[src/rtl/cpu_oci_trace_capture_fifo.sv]
// Per-core OCI trace capture FIFO: snapshots DCT slot buffer + count on each
// strobe, queues them FWFT, drains over valid/ready, and sequences end-of-test.
//
// Ports:
//   clk, reset            rising-edge clock, synchronous active-high reset
//   dct_buffer/count/valid capture input (slot 0 in the low SLOT_W bits)
//   test_ending           end-of-test request (level or pulse)
//   test_has_ended        testbench finished (level)
//   out_valid/buffer/count head entry; out_ready pops it
//   ovf_count             saturating count of captures dropped while full
//   count_err             sticky, a capture carried dct_count > SLOTS
//   late_drop             sticky, a capture arrived after RUN
//   done                  flush complete
module cpu_oci_trace_capture_fifo #(
   parameter int SLOT_W = 2,
   parameter int SLOTS  = 15,
   parameter int CNT_W  = 4,
   parameter int DEPTH  = 8,
   parameter int OVF_W  = 8
) (
   input  logic                      clk,
   input  logic                      reset,
   input  logic [SLOT_W*SLOTS-1:0]   dct_buffer,
   input  logic [CNT_W-1:0]          dct_count,
   input  logic                      dct_valid,
   input  logic                      test_ending,
   input  logic                      test_has_ended,
   output logic                      out_valid,
   output logic [SLOT_W*SLOTS-1:0]   out_buffer,
   output logic [CNT_W-1:0]          out_count,
   input  logic                      out_ready,
   output logic [OVF_W-1:0]          ovf_count,
   output logic                      count_err,
   output logic                      late_drop,
   output logic                      done
);

   localparam int BUF_W = SLOT_W * SLOTS;
   localparam int AW    = $clog2(DEPTH);

   localparam logic [CNT_W-1:0] SLOTS_C = CNT_W'(SLOTS);
   localparam logic [AW:0]      DEPTH_C = (AW + 1)'(DEPTH);

   typedef enum logic [1:0] {
      RUN,
      FLUSH,
      FIN
   } state_t;

   logic [BUF_W-1:0] mem_buf [DEPTH];
   logic [CNT_W-1:0] mem_cnt [DEPTH];

   logic [AW-1:0]    rd_ptr;
   logic [AW-1:0]    wr_ptr;
   logic [AW:0]      occ;
   logic [AW:0]      occ_next;
   state_t           state;
   state_t           state_next;

   logic [OVF_W-1:0] ovf_q;
   logic             count_err_q;
   logic             late_q;

   logic             cap;
   logic             in_run;
   logic             full;
   logic             pop;
   logic             push;
   logic             drop_ovf;
   logic             over;
   logic [CNT_W-1:0] cnt_c;
   logic [BUF_W-1:0] buf_m;

   // Clamp the count and zero every slot at or above the stored count.
   always_comb begin
      over  = dct_count > SLOTS_C;
      cnt_c = over ? SLOTS_C : dct_count;
      buf_m = '0;
      for (int i = 0; i < SLOTS; i++) begin
         if (i < int'(cnt_c)) begin
            buf_m[i*SLOT_W +: SLOT_W] = dct_buffer[i*SLOT_W +: SLOT_W];
         end
      end
   end

   assign cap    = dct_valid && (dct_count != '0);
   assign in_run = (state == RUN);
   assign full   = (occ == DEPTH_C);

   // Empty or finished FIFO never presents data, so out_ready is
   // ignored there and the head outputs read as zero.
   assign out_valid  = (occ != '0) && (state != FIN);
   assign out_buffer = out_valid ? mem_buf[rd_ptr] : '0;
   assign out_count  = out_valid ? mem_cnt[rd_ptr] : '0;

   assign pop      = out_valid && out_ready;
   // A full FIFO still accepts when the head leaves in the same cycle.
   assign push     = in_run && cap && (!full || pop);
   assign drop_ovf = in_run && cap && full && !pop;

   always_comb begin
      occ_next = occ;
      unique case ({push, pop})
         2'b10:   occ_next = occ + 1'b1;
         2'b01:   occ_next = occ - 1'b1;
         default: occ_next = occ;
      endcase
   end

   always_comb begin
      state_next = state;
      unique case (state)
         RUN: begin
            if (test_ending || test_has_ended) begin
               state_next = FLUSH;
            end
         end
         FLUSH: begin
            if ((occ_next == '0) && test_has_ended) begin
               state_next = FIN;
            end
         end
         FIN:     state_next = FIN;
         default: state_next = RUN;
      endcase
   end

   always_ff @(posedge clk) begin
      if (push) begin
         mem_buf[wr_ptr] <= buf_m;
         mem_cnt[wr_ptr] <= cnt_c;
      end
   end

   always_ff @(posedge clk) begin
      if (reset) begin
         rd_ptr      <= '0;
         wr_ptr      <= '0;
         occ         <= '0;
         state       <= RUN;
         ovf_q       <= '0;
         count_err_q <= 1'b0;
         late_q      <= 1'b0;
      end else begin
         state <= state_next;
         occ   <= occ_next;
         if (push) begin
            wr_ptr <= wr_ptr + 1'b1;
         end
         if (pop) begin
            rd_ptr <= rd_ptr + 1'b1;
         end
         if (drop_ovf && (ovf_q != '1)) begin
            ovf_q <= ovf_q + 1'b1;
         end
         if (in_run && cap && over) begin
            count_err_q <= 1'b1;
         end
         if (!in_run && cap) begin
            late_q <= 1'b1;
         end
      end
   end

   assign ovf_count = ovf_q;
   assign count_err = count_err_q;
   assign late_drop = late_q;
   assign done      = (state == FIN);

endmodule
[config.mk]
export PLATFORM = ihp-sg13g2
export DESIGN_NAME = cpu_oci_trace_capture_fifo
export DESIGN_NICKNAME = d
export VERILOG_FILES = /design/src/rtl/cpu_oci_trace_capture_fifo.sv
export SDC_FILE = /design/constraint.sdc
export NUM_CORES = 1
export LEC_CHECK = 0
export ABC_AREA = 1
export BUFFER_PORTS_ARGS = -buffer_cell sg13g2_buf_2
export CORE_AREA = 20 20 281 180
export DETAILED_ROUTE_END_ITERATION = 8
export DIE_AREA = 0 0 301 200
export PLACE_DENSITY = 0.95
export SLEW_MARGIN = 25
export SYNTH_ARGS = -nofsm -noshare
export SYNTH_HDL_FRONTEND = slang
export SYNTH_SLANG_ARGS = --single-unit
[constraint.sdc]
create_clock -name clk -period 3.5 [get_ports clk]
set_clock_uncertainty 0.1 [all_clocks]
set_input_delay 0.35 -clock clk [delete_from_list [all_inputs] [get_ports clk]]
set_output_delay 0.35 -clock clk [all_outputs]
set_load 0.02 [all_outputs]
==> Word level (Yosys, flattened, before mapping) <==
Memories as Yosys holds them, arrays and structs flattened. A register that Yosys moved wholly into a read port is not among the register bits.
Index checks and enable logic that the tools add are counted.
{ "totals": {"mem_count": 2, "ramBits": 272, "in_bits": 40, "regBits": 21} }
{ "mem_list": {"columns": ["name", "depth", "width", "rd", "rd_clocked_by_memory_dff", "write_ports", "line_no", "source"], "rows": [
  ["mem_buf", 8, 30, 1, 1, 1, "50", "logic [BUF_W-1:0] mem_buf [DEPTH];"],
  ["mem_cnt", 8, 4, 1, 1, 1, "51", "logic [CNT_W-1:0] mem_cnt [DEPTH];"]
]} }
{ "classes": {"magnitude_cmp": 15, "eq_ne": 9, "reduce_logical": 20, "muxes": 27, "add_sub_neg": 5} }
{ "op_table": {"columns": ["operator", "n"], "rows": [
  ["$mux W2", 17],
  ["$mux W30", 1],
  ["$lt A4 B4 Y1 const A", 7],
  ["$lt A3 B4 Y1 const A", 4],
  ["$mux W3", 4],
  ["$logic_and A1 B1 Y1", 10],
  ["$add A8 B1 Y8 const B", 1],
  ["$lt A1 B4 Y1 const A", 2],
  ["$lt A2 B4 Y1 const A", 2],
  ["$ne A8 B8 Y1 const B", 1],
  ["$pmux W4 S2", 1],
  ["$reduce_bool A4 Y1", 2],
  ["$add A3 B1 Y3 const B", 2],
  ["$pmux W2 S3", 1],
  ["$add A4 B1 Y4 const B", 1],
  ["$eq A2 B1 Y1 const B", 2],
  ["$eq A2 B2 Y1 const B", 2],
  ["$eq A4 B4 Y1 const B", 1],
  ["$logic_not A4 Y1", 1],
  ["$mux W4", 1],
  ["$ne A2 B2 Y1 const B", 2],
  ["$sub A4 B1 Y4 const B", 1],
  ["$logic_not A1 Y1", 3],
  ["$logic_not A2 Y1", 1],
  ["other kinds (4)", 6]
]} }

==> Depth between registers and ports, before layout <==
Gate-level depths: netlist of the first run.
{ "depth": {"ltp_word": 11, "depth_mapped": 17, "ltp_nobuf": 16} }

==> Worst setup path before layout of the first run <==
No wires, ideal clock.
{ "synth_timing": {"kind": "input-to-reg", "startpoint": "input dct_count[2]", "endpoint": "register state[0]", "stages": 17, "t_arrival_ns": 1.389, "setup_ns": 0.126, "required_time_ns": 3.274, "path_slack_ns": 1.885, "cell_sequence": "buf_8 > nor2_2 > nand2_2 > nand2_2 > nor2_2 > nor2_2 > nor2b_2 > o21ai_1 > nand2_2 > nand2_1 > nand2_1 > nand2_1 > nand2_2 > nand2_2 > nand2_2 > nand2_2 > a21oi_2"} }
{ "synth_between": {"elab_chain_len": 10} }
{ "synth_lines": {"columns": ["element", "line_no", "source"], "rows": [
  ["start: declaration", "24", "input logic [CNT_W-1:0] dct_count,"],
  ["$reduce_bool A4 Y1 *", "86", "assign cap = dct_valid && (dct_count != '0);"],
  ["$logic_and A1 B1 Y1 *", "86", null],
  ["$logic_and A1 B1 Y1 *", null, null],
  ["$logic_and A1 B1 Y1 *", "98", "assign push = in_run && cap && (!full || pop);"],
  ["$eq A2 B1 Y1 / $eq A2 B2 Y1 (equally long branches)", "103", "unique case ({push, pop})"],
  ["$pmux W4 S2 *", "103", null],
  ["$logic_not A4 Y1 *", "119", "if ((occ_next == '0) && test_has_ended) begin"],
  ["$logic_and A1 B1 Y1 *", "119", null],
  ["$ne A2 B2 Y1 (no source line) *", null, null],
  ["$reduce_and A2 Y1 (no source line) *", null, null],
  ["end signal: assignment", "145", "state <= state_next;"],
  ["end: declaration", "57", "state_t state;"]
]} }
Every way passes the cells marked *; elsewhere a longest branch is shown, timed or not.
A chain may end at the register's enable or synchronous reset.

==> flow_summary.toml, run 1 <==
[status]
status = "completed"

[critical_path]
critical_path_class = "flop to output port"
cp-end-kind = "output port"
worst_path_most_repeated_cell = "buf_1"
critPathTopFamily = "buffers and inverters"
reg2reg_from = "occ[1]"
cpPeakStageDelay_ps = 320
required_ps = 3050
path_cells = "buf_1 -> buf_1 -> buf_1 -> buf_1 -> buf_1 -> a21oi_1 -> a22oi_1 -> a221oi_1 -> buf_2"
critPathLaunchType = "flop"
cp_data_arrival_time_ps = 2120
cp_max_fo = 8
critical_path_buf_inv_count = 6
cp_slowest_cell = "dfrbpq_1"

[route]
wl_metal4_um = 3503
remaining_drc_errors = 0
wl_metal3_um = 24300
first_pass_iters = 5
drt-total-wl_um = 56020
num_vias = 12810
top_layer = "Metal5"
wl_per_cell_um = 26.37
ant_nets = 0
dr.first_iter.drc_count = 1027
vias_per_cell = 6.033
wl_metal2_um = 28110

[logic_synthesis]
synth.largest_area_cell = "dfrbpq_1"
netlist_area_um2 = 26350
ys_ff_latch = 296
avgSynthCellArea_um2 = 15.73
ys.flop_type = "dfrbpq_1"
yosysTopAreaCellShare = 0.5503
synthTopCellsByArea = "dfrbpq_1, a21oi_1, o21ai_1"
yosysMostFrequentCell = "dfrbpq_1"
syn_inst = 1675
synth_seq_area_share = 0.5503
synth.distinct_cells = 28
synth_common_cells = "dfrbpq_1, a21oi_1, inv_1"
ys_warn_count = 1

[sta]
setup_viol = 0
worstMarginPinSlew_ps = 611.2
finalHoldViolations = 0
finalCritPeriodShare = 0.7354
setup_tns_ps = 0
min_period_ps = 2574
holdWs_ps = 95.48
drv_fanout = 0
finalMaxSlewViolations = 0
grt_setup_unrepaired = "no"
maxSlewHeadroom = 0.7562
fmax_mhz = 388.5

[pwr]
cellLeakagePower_nw = 794.5
switching_power_w = 0.002803
power_density_nw_per_um2 = 352.2
swShare = 0.2550
pwr-share-clk = 0.258
seqPwrFrac = 0.517
p_int_w = 0.008187
combPwrFrac = 0.225
irDropWorstVdd_uv = 5608
power_w = 0.01099

[clocking]
clockRootBuffer = "buf_8"
cts_buffers = 46
clockBufferDepth = 3
numClockSinks = 296
post-cts-setup-buffers = 0
h-tree-depth = 3
cts_tree = "built"
clk_latency_ps = 310
postCtsHoldBufs = 0
postCtsResizedCells = 0
path_clk_slew_ps = 30

[die]
fp.dieH_um = 200
rows = 41
fp.dieArea_um2 = 60200
taps = 0
core_um2 = 40390
start_util = 0.6523
die_w_um = 301
io_pins = 86

[placement]
dp_hpwl_um = 41630
post-place-cells = 2075
place_area_um2 = 29180
place.gp.congestion = 0.4909
port_buffers = 84

[worst_hold_path]
hp-class = "input pin to flop"
holdCritStartpoint = "reset"

[final_layout]
final_cells = 2124
layout.nets = 2163
seqCellArea_um2 = 14500
design_area_um2 = 31210
syn2layout_area_growth_pct = 18.43
multi_input_area_um2 = 9375
nFillCells = 1606
drive_gt1_frac = 0.07203
antenna_cells = 0

[global_route]
grt_max_degree = 9
grt_pass1_vias = 12460
grt_antenna_before_repair = 0
grt.overflow.total = 0
grt_pass1_wl_um = 86150
track_usage = 0.1209

[run]
maxCapViolations = 0
area by class of cell:
class	instances	share of cell area
multi-input cells	1013	0.3004
inverters	227	0.03960
clock buffers	49	0.06495
flip-flops and latches	296	0.4647
repair buffers	242	0.06128
tie cells	297	0.06907
through the flow:
step                        util  worst slack [ps]
after global placement    0.7224              1188
after global routing      0.7725             743.3
after detailed placement  0.7224              1086
final                     0.7725             926.1
after CTS                 0.7725             910.7
after floorplan                -              1885
path summary, 6_finish.rpt:
check / endpoint / slack, ps / depth (start not counted)
hold reg to reg: mem_buf[0][24] / 190 / 2
setup reg to reg: mem_buf[3][21] / 1030 / 13
setup / recovery: out_buffer[17] / 930 / 9
hold / removal: ovf_count[7] / 100 / 2
cells in the final DEF (no fill, tap or decap), types with 28 or more instances in the layout:
cell type  instances
a21oi_1          292
a221oi_1          28
a22oi_1           34
buf_1            156
buf_16            40
buf_2             86
dfrbpq_1         296
inv_1            227
mux2_1            62
nand2_1          183
nor2_1           178
o21ai_1          157
tiehi            296
layer usage:
metal / up-vias / GRT usage
Metal5: - / 0
Metal2: 5887 / 0.3014
Metal1: 6289 / -
Metal4: 14 / 0.003262
Metal3: 624 / 0.1915
registers in the layout, indices dropped and copies added (netlist names), named ones only:
name       count
late_drop      1
ovf_count      8
occ            4
rd_ptr         3
wr_ptr         3
mem_cnt       32
state          2
mem_buf      240
cells by family after synthesis:
logic type | Yosys count | synth area share
simple gates | 437 | 0.1274
compound gates | 512 | 0.1846
mux | 62 | 0.04269
xor+xnor | 2 | 0.001102
buf+inv | 364 | 0.09337
flops | 296 | 0.5503
other cells | 2 | 0.0005509
power groups by stage:
stage	clock, W	sequential, W	combinational (W)
floorplan	0	0.00564	0.00159
finish	0.00284	0.00569	0.00247
global route	0.00295	0.00572	0.00273
CTS	0.00284	0.00568	0.00246
detailed placement	0	0.00571	0.00241
global placement	0	0.00568	0.00230
Note: power is estimated with default switching activity, not from simulation.
==> run 2: changes to the inputs <==
ABC_AREA = 0   (was 1)
CORE_AREA = 20 20 296 189   (was 20 20 281 180)
DIE_AREA = 0 0 316 209   (was 0 0 301 200)
PLACE_DENSITY = 0.9   (was 0.95)
clock period = 2.6 ns   (was 3.5 ns; I/O delays follow)
==> run 2 against run 1 <==
Effect of this change:
- count of clock-buffer cells in the layout stayed put
- sequential power is 28% higher
- non-clock buffer count stayed put
- worst hold slack worse by 46 ps
- sequential share of layout area is 0.37 points higher
- first-iteration DRC count is 43% lower
- die area is 9.7% higher
- global-route usage is 2.0 points lower
- combinational power is 40% lower
- utilization is 9.7 points lower
- wire length is 7.8% lower
- sequential cell count stayed put
- largest power group unchanged
==> flow_summary.toml, run 2 <==
[final_layout]
top_register = "mem_buf"
antenna_cells = 0
largest_register_ffs = 240
drive_gt1_frac = 0.2176
syn2layout_area_growth_pct = 12.15
design_area_um2 = 30960
layout_common_cells = "dfrbpq_1, tiehi, o21ai_1"
layout.nets = 1762
final_util = 0.6756

[sta]
finalHoldViolations = 0
setup_tns_ps = 0
min_period_ps = 2258
finalCritPeriodShare = 0.8686
worstMarginPinSlew_ps = 594.1
finalMaxSlewViolations = 0
setup_viol = 0
drv_fanout = 0
grt_setup_unrepaired = "no"
maxSlewHeadroom = 0.7631
fmax_mhz = 442.8

[logic_synthesis]
avgSynthCellArea_um2 = 21.94
yosysTopAreaCellShare = 0.5253
syn_inst = 1258
ys_ff_latch = 296
synth.distinct_cells = 37
yosysMostFrequentCell = "dfrbpq_1"
ys_warn_count = 1
synth_seq_area_share = 0.5253
netlist_area_um2 = 27600
ys.flop_type = "dfrbpq_1"
synth.largest_area_cell = "dfrbpq_1"
synth_common_cells = "dfrbpq_1, o21ai_1, nand2_2"
synthTopCellsByArea = "dfrbpq_1, mux4_1, nand2_2"

[die]
die_w_um = 316
taps = 0
fp.dieArea_um2 = 66040
core_um2 = 45820
fp.dieH_um = 209
io_pins = 86
start_util = 0.6024
rows = 44

[critical_path]
critPathLaunchType = "flop"
cp-end-kind = "output port"
cp_max_fo = 8
required_ps = 2240
cp_data_arrival_time_ps = 1900
ff2ff_setup_slack_ps = 490
r2r_cells = 7
critical_path_class = "flop to output port"

[global_route]
grt.overflow.total = 0
grt_antenna_before_repair = 0
grt_pass1_wl_um = 79420
grt_pass1_vias = 10880
track_usage = 0.1010
grt_max_degree = 9

[clocking]
postCtsResizedCells = 0
h-tree-depth = 3
post-cts-setup-buffers = 0
clockBufferDepth = 3
clockRootBuffer = "buf_8"
cts_tree = "built"
numClockSinks = 296
cts_buffers = 46
postCtsHoldBufs = 1
clk_latency_ps = 310
path_clk_slew_ps = 30

[route]
dr.first_iter.drc_count = 584
wl_metal4_um = 2212
remaining_drc_errors = 0
ant_nets = 0
first_pass_iters = 4
drt-total-wl_um = 51670
top_layer = "Metal5"
num_vias = 10520
wl_per_cell_um = 29.99
wl_metal2_um = 27800
wl_metal3_um = 21660
vias_per_cell = 6.107

[run]
maxCapViolations = 0

[placement]
place_area_um2 = 28910
dp_hpwl_um = 37660
place.gp.congestion = 0.4681
port_buffers = 84

[pwr]
power_density_nw_per_um2 = 406.6
cellLeakagePower_nw = 1148
irDropWorstVdd_uv = 7824

[status]
status = "completed"

[worst_hold_path]
hold_depth = 3
hp-class = "input pin to flop"
-- run 2: cell count changes after synthesis, moves of 27 or more --
cell      delta
o21ai_1     +89
mux2_1      -27
nand2_1     -96
nand2b_1    +36
inv_1      -220
nor2_1     -160
buf_16      +43
mux4_1      +68
a21oi_1    -245
buf_1       -53
nand2_2    +202
a22oi_1     -34
-- run 2: stage by stage --
step | hold WS [ps] | worst slack, ps | power (W) | instances
2_1_floorplan | 162.3 | 1176 | 0.008419 | 1553
3_3_place_gp | 170.3 | 592.2 | 0.008686 | 1673
3_5_place_dp | 174.7 | 519.8 | 0.008770 | 1673
4_1_cts | 28.27 | 334.1 | 0.01258 | 1723
5_1_grt | 30.49 | 226.6 | 0.01292 | 1723
6_report | 49.18 | 341.7 | 0.01259 | 1723
-- run 2: cell families after synthesis --
group	synth area share
flip-flops	0.5253
XOR/XNOR	0.005259
multiplexers	0.1169
AND/OR/NAND/NOR	0.1506
other	0.0005259
AO/OA/AOI/OAI	0.09781
buffers and inverters	0.1036
-- run 2: area by class of cell --
cell class                 instances  area, µm²
clock buffer                      49       2027
fill                            1991      14870
inverter                           8      45.36
multi-input combinational        831      10230
sequential                       296      14500
tie                              297       2156
timing repair buffer             242       2001
-- run 2: per-layer routing --
metal,vias up,global-route usage
Metal5,-,0
Metal4,2,0.003498
Metal3,314,0.1570
Metal2,4909,0.2529
Metal1,5297,-
-- run 2: worst paths after layout --
| path | from | endpoint |
|---|---|---|
| worst min register to register | mem_buf[0][15] | mem_buf[0][15] |
| worst max-delay path | flop | out_buffer[15] |
| worst max register to register | occ[1] | mem_buf[6][3] |
| worst min-delay path | dct_valid | late_drop |
-- run 2: worst max-delay path, cell delays in order, from the launching register on --
cell      delay (ps)
dfrbpq_1         380
buf_2            240
buf_1            160
buf_1            250
mux4_1           180
nand2b_1          90
a21oi_1          130
buf_2            140
-- run 2: power breakdown --
part	internal (W)	switching, W	total, W
Combinational	0.000681	0.000789	0.00147
Clock	0.00248	0.00133	0.00381
Sequential	0.00702	0.000291	0.00731
==> run 3: changes to the inputs <==
CORE_AREA = 18 18 294 187   (was 20 20 296 189)
DIE_AREA = 0 0 312 205   (was 0 0 316 209)
HOLD_SLACK_MARGIN = 0.06   (was default)
==> run 3 against run 2 <==
Effect of this change:
- final area is 0.28% lower
- first-iteration DRC count is 0.17% higher
- power is 0.24% lower
- final cell count is 0.81% lower
- die area is 3.2% lower
- critical path depth is 1 lower
- via count is 2.0% lower
- combinational power hardly changed
- sequential share of layout area is 0.13 points higher
==> flow_summary.toml, run 3 (synthesized netlist as in run 2, its figures left out) <==
[status]
status = "completed"

[route]
drt-total-wl_um = 49470
num_vias = 10310
wl_metal4_um = 1682
ant_nets = 0
vias_per_cell = 6.033
wl_metal3_um = 20630
wl_metal2_um = 27150
wl_per_cell_um = 28.94
remaining_drc_errors = 0
dr.first_iter.drc_count = 585
first_pass_iters = 5

[clocking]
cts_tree = "built"
h-tree-depth = 3
postCtsResizedCells = 0
post-cts-setup-buffers = 0
clockRootBuffer = "buf_8"
clk_latency_ps = 310
numClockSinks = 296
path_clk_slew_ps = 30
clockBufferDepth = 3
cts_buffers = 46

[critical_path]
required_ps = 2240
cp_data_arrival_time_ps = 1950
cp-end-kind = "output port"
r2r-end = "mem_buf[4][11]"
cp_slowest_cell = "buf_1"
critical_path_buf_inv_count = 3
cpPeakStageDelay_ps = 380
critical_path_class = "flop to output port"
critPathLaunchType = "flop"
reg2reg_from = "state[1]"
cp_max_fo = 8
ff2ff_setup_slack_ps = 440
r2r_cells = 6
path_cells = "buf_1 -> buf_1 -> mux4_1 -> nand2b_1 -> a21oi_1 -> buf_2"
critPathTopFamily = "buffers and inverters"
worst_path_most_repeated_cell = "buf_1"

[pwr]
power_density_nw_per_um2 = 406.8
cellLeakagePower_nw = 1169
irDropWorstVdd_uv = 5645

[sta]
worstMarginPinSlew_ps = 718.5
setup_tns_ps = 0
finalHoldViolations = 0
maxSlewHeadroom = 0.7135
finalMaxSlewViolations = 0
fmax_mhz = 432.7
finalCritPeriodShare = 0.8889
setup_viol = 0
drv_fanout = 0
min_period_ps = 2311
grt_setup_unrepaired = "no"

[final_layout]
largest_register_ffs = 240
nFillCells = 1915
top_register = "mem_buf"
layout.nets = 1748
multi_input_area_um2 = 10230
antenna_cells = 0
syn2layout_area_growth_pct = 11.84
final_cells = 1709
layout_common_cells = "dfrbpq_1, tiehi, o21ai_1"
seqCellArea_um2 = 14500
final_util = 0.6737
drive_gt1_frac = 0.2142

[die]
taps = 0
die_w_um = 312
io_pins = 86
fp.dieArea_um2 = 63960
core_um2 = 45820
rows = 44
fp.dieH_um = 205
start_util = 0.6024

[global_route]
grt_pass1_vias = 10770
grt_max_degree = 9
track_usage = 0.1010
grt.overflow.total = 0
grt_pass1_wl_um = 76950
grt_antenna_before_repair = 0

[worst_hold_path]
hp-class = "input pin to flop"
worstHoldEndpoint = "state[0]"
holdCritStartpoint = "test_has_ended"
hold_depth = 3

[placement]
port_buffers = 84
place.gp.congestion = 0.4685
dp_hpwl_um = 36480
post-place-cells = 1657

[run]
maxCapViolations = 0
[run 3: layout make-up]
class / instances / area share
clock buffers: 49 / 0.06565
inverters: 8 / 0.001469
tie cells: 297 / 0.06982
flip-flops and latches: 296 / 0.4697
multi-input cells: 831 / 0.3313
repair buffers: 228 / 0.06201
[run 3: worst reg2reg max path, stage delays in order, from the launching register on]
cell      delay [ps]
dfrbpq_1         210
or2_1            180
nor3_2           230
nand4_1          660
buf_1            300
buf_1            210
o21ai_1          140
[run 3: worst max path at each step]
stage / startpoint / endpoint / slack [ps] / depth (start not counted)
2_1_floorplan: flop / out_buffer[0] / 1180 / 6
3_3_place_gp: dct_count[0] / mem_buf[4][14] / 510 / 7
3_5_place_dp: dct_count[0] / mem_buf[4][11] / 410 / 7
4_1_cts: flop / out_buffer[2] / 270 / 6
5_1_grt: flop / out_buffer[2] / 170 / 6
6_report: flop / out_buffer[2] / 290 / 6
[run 3: report_power, final]
part           switching [W]  internal, W
registers           0.000282      0.00702
logic               0.000765     0.000675
clock network        0.00134      0.00248
[run 3: what timing repair did]
| action | 4_1_cts | 5_1_grt |
|---|---|---|
| setup endpoints to repair | 0 | 0 |
| hold buffers | 3 | 0 |
| endpoints found under the hold margin | 6 | 0 |
[run 3: metrics by stage]
stage          total power [W]  instance area, µm²  setup WS (ps)  hold slack [ps]
2_1_floorplan         0.008419               29740           1176            162.3
3_3_place_gp          0.008669               28790          506.0            170.9
3_5_place_dp          0.008751               28790          413.8            174.9
4_1_cts                0.01256               30870          274.4            63.77
5_1_grt                0.01291               30870          167.0            68.02
6_report               0.01256               30870          288.7            87.95
[run 3: per-layer routing]
layer   up-vias  part of all wire  global-route usage
Metal2     4760              0.55              0.2601
Metal5        -          0.000081                   0
Metal4        2             0.034            0.001285
Metal3      279              0.42              0.1545
Metal1     5269                 -                   -
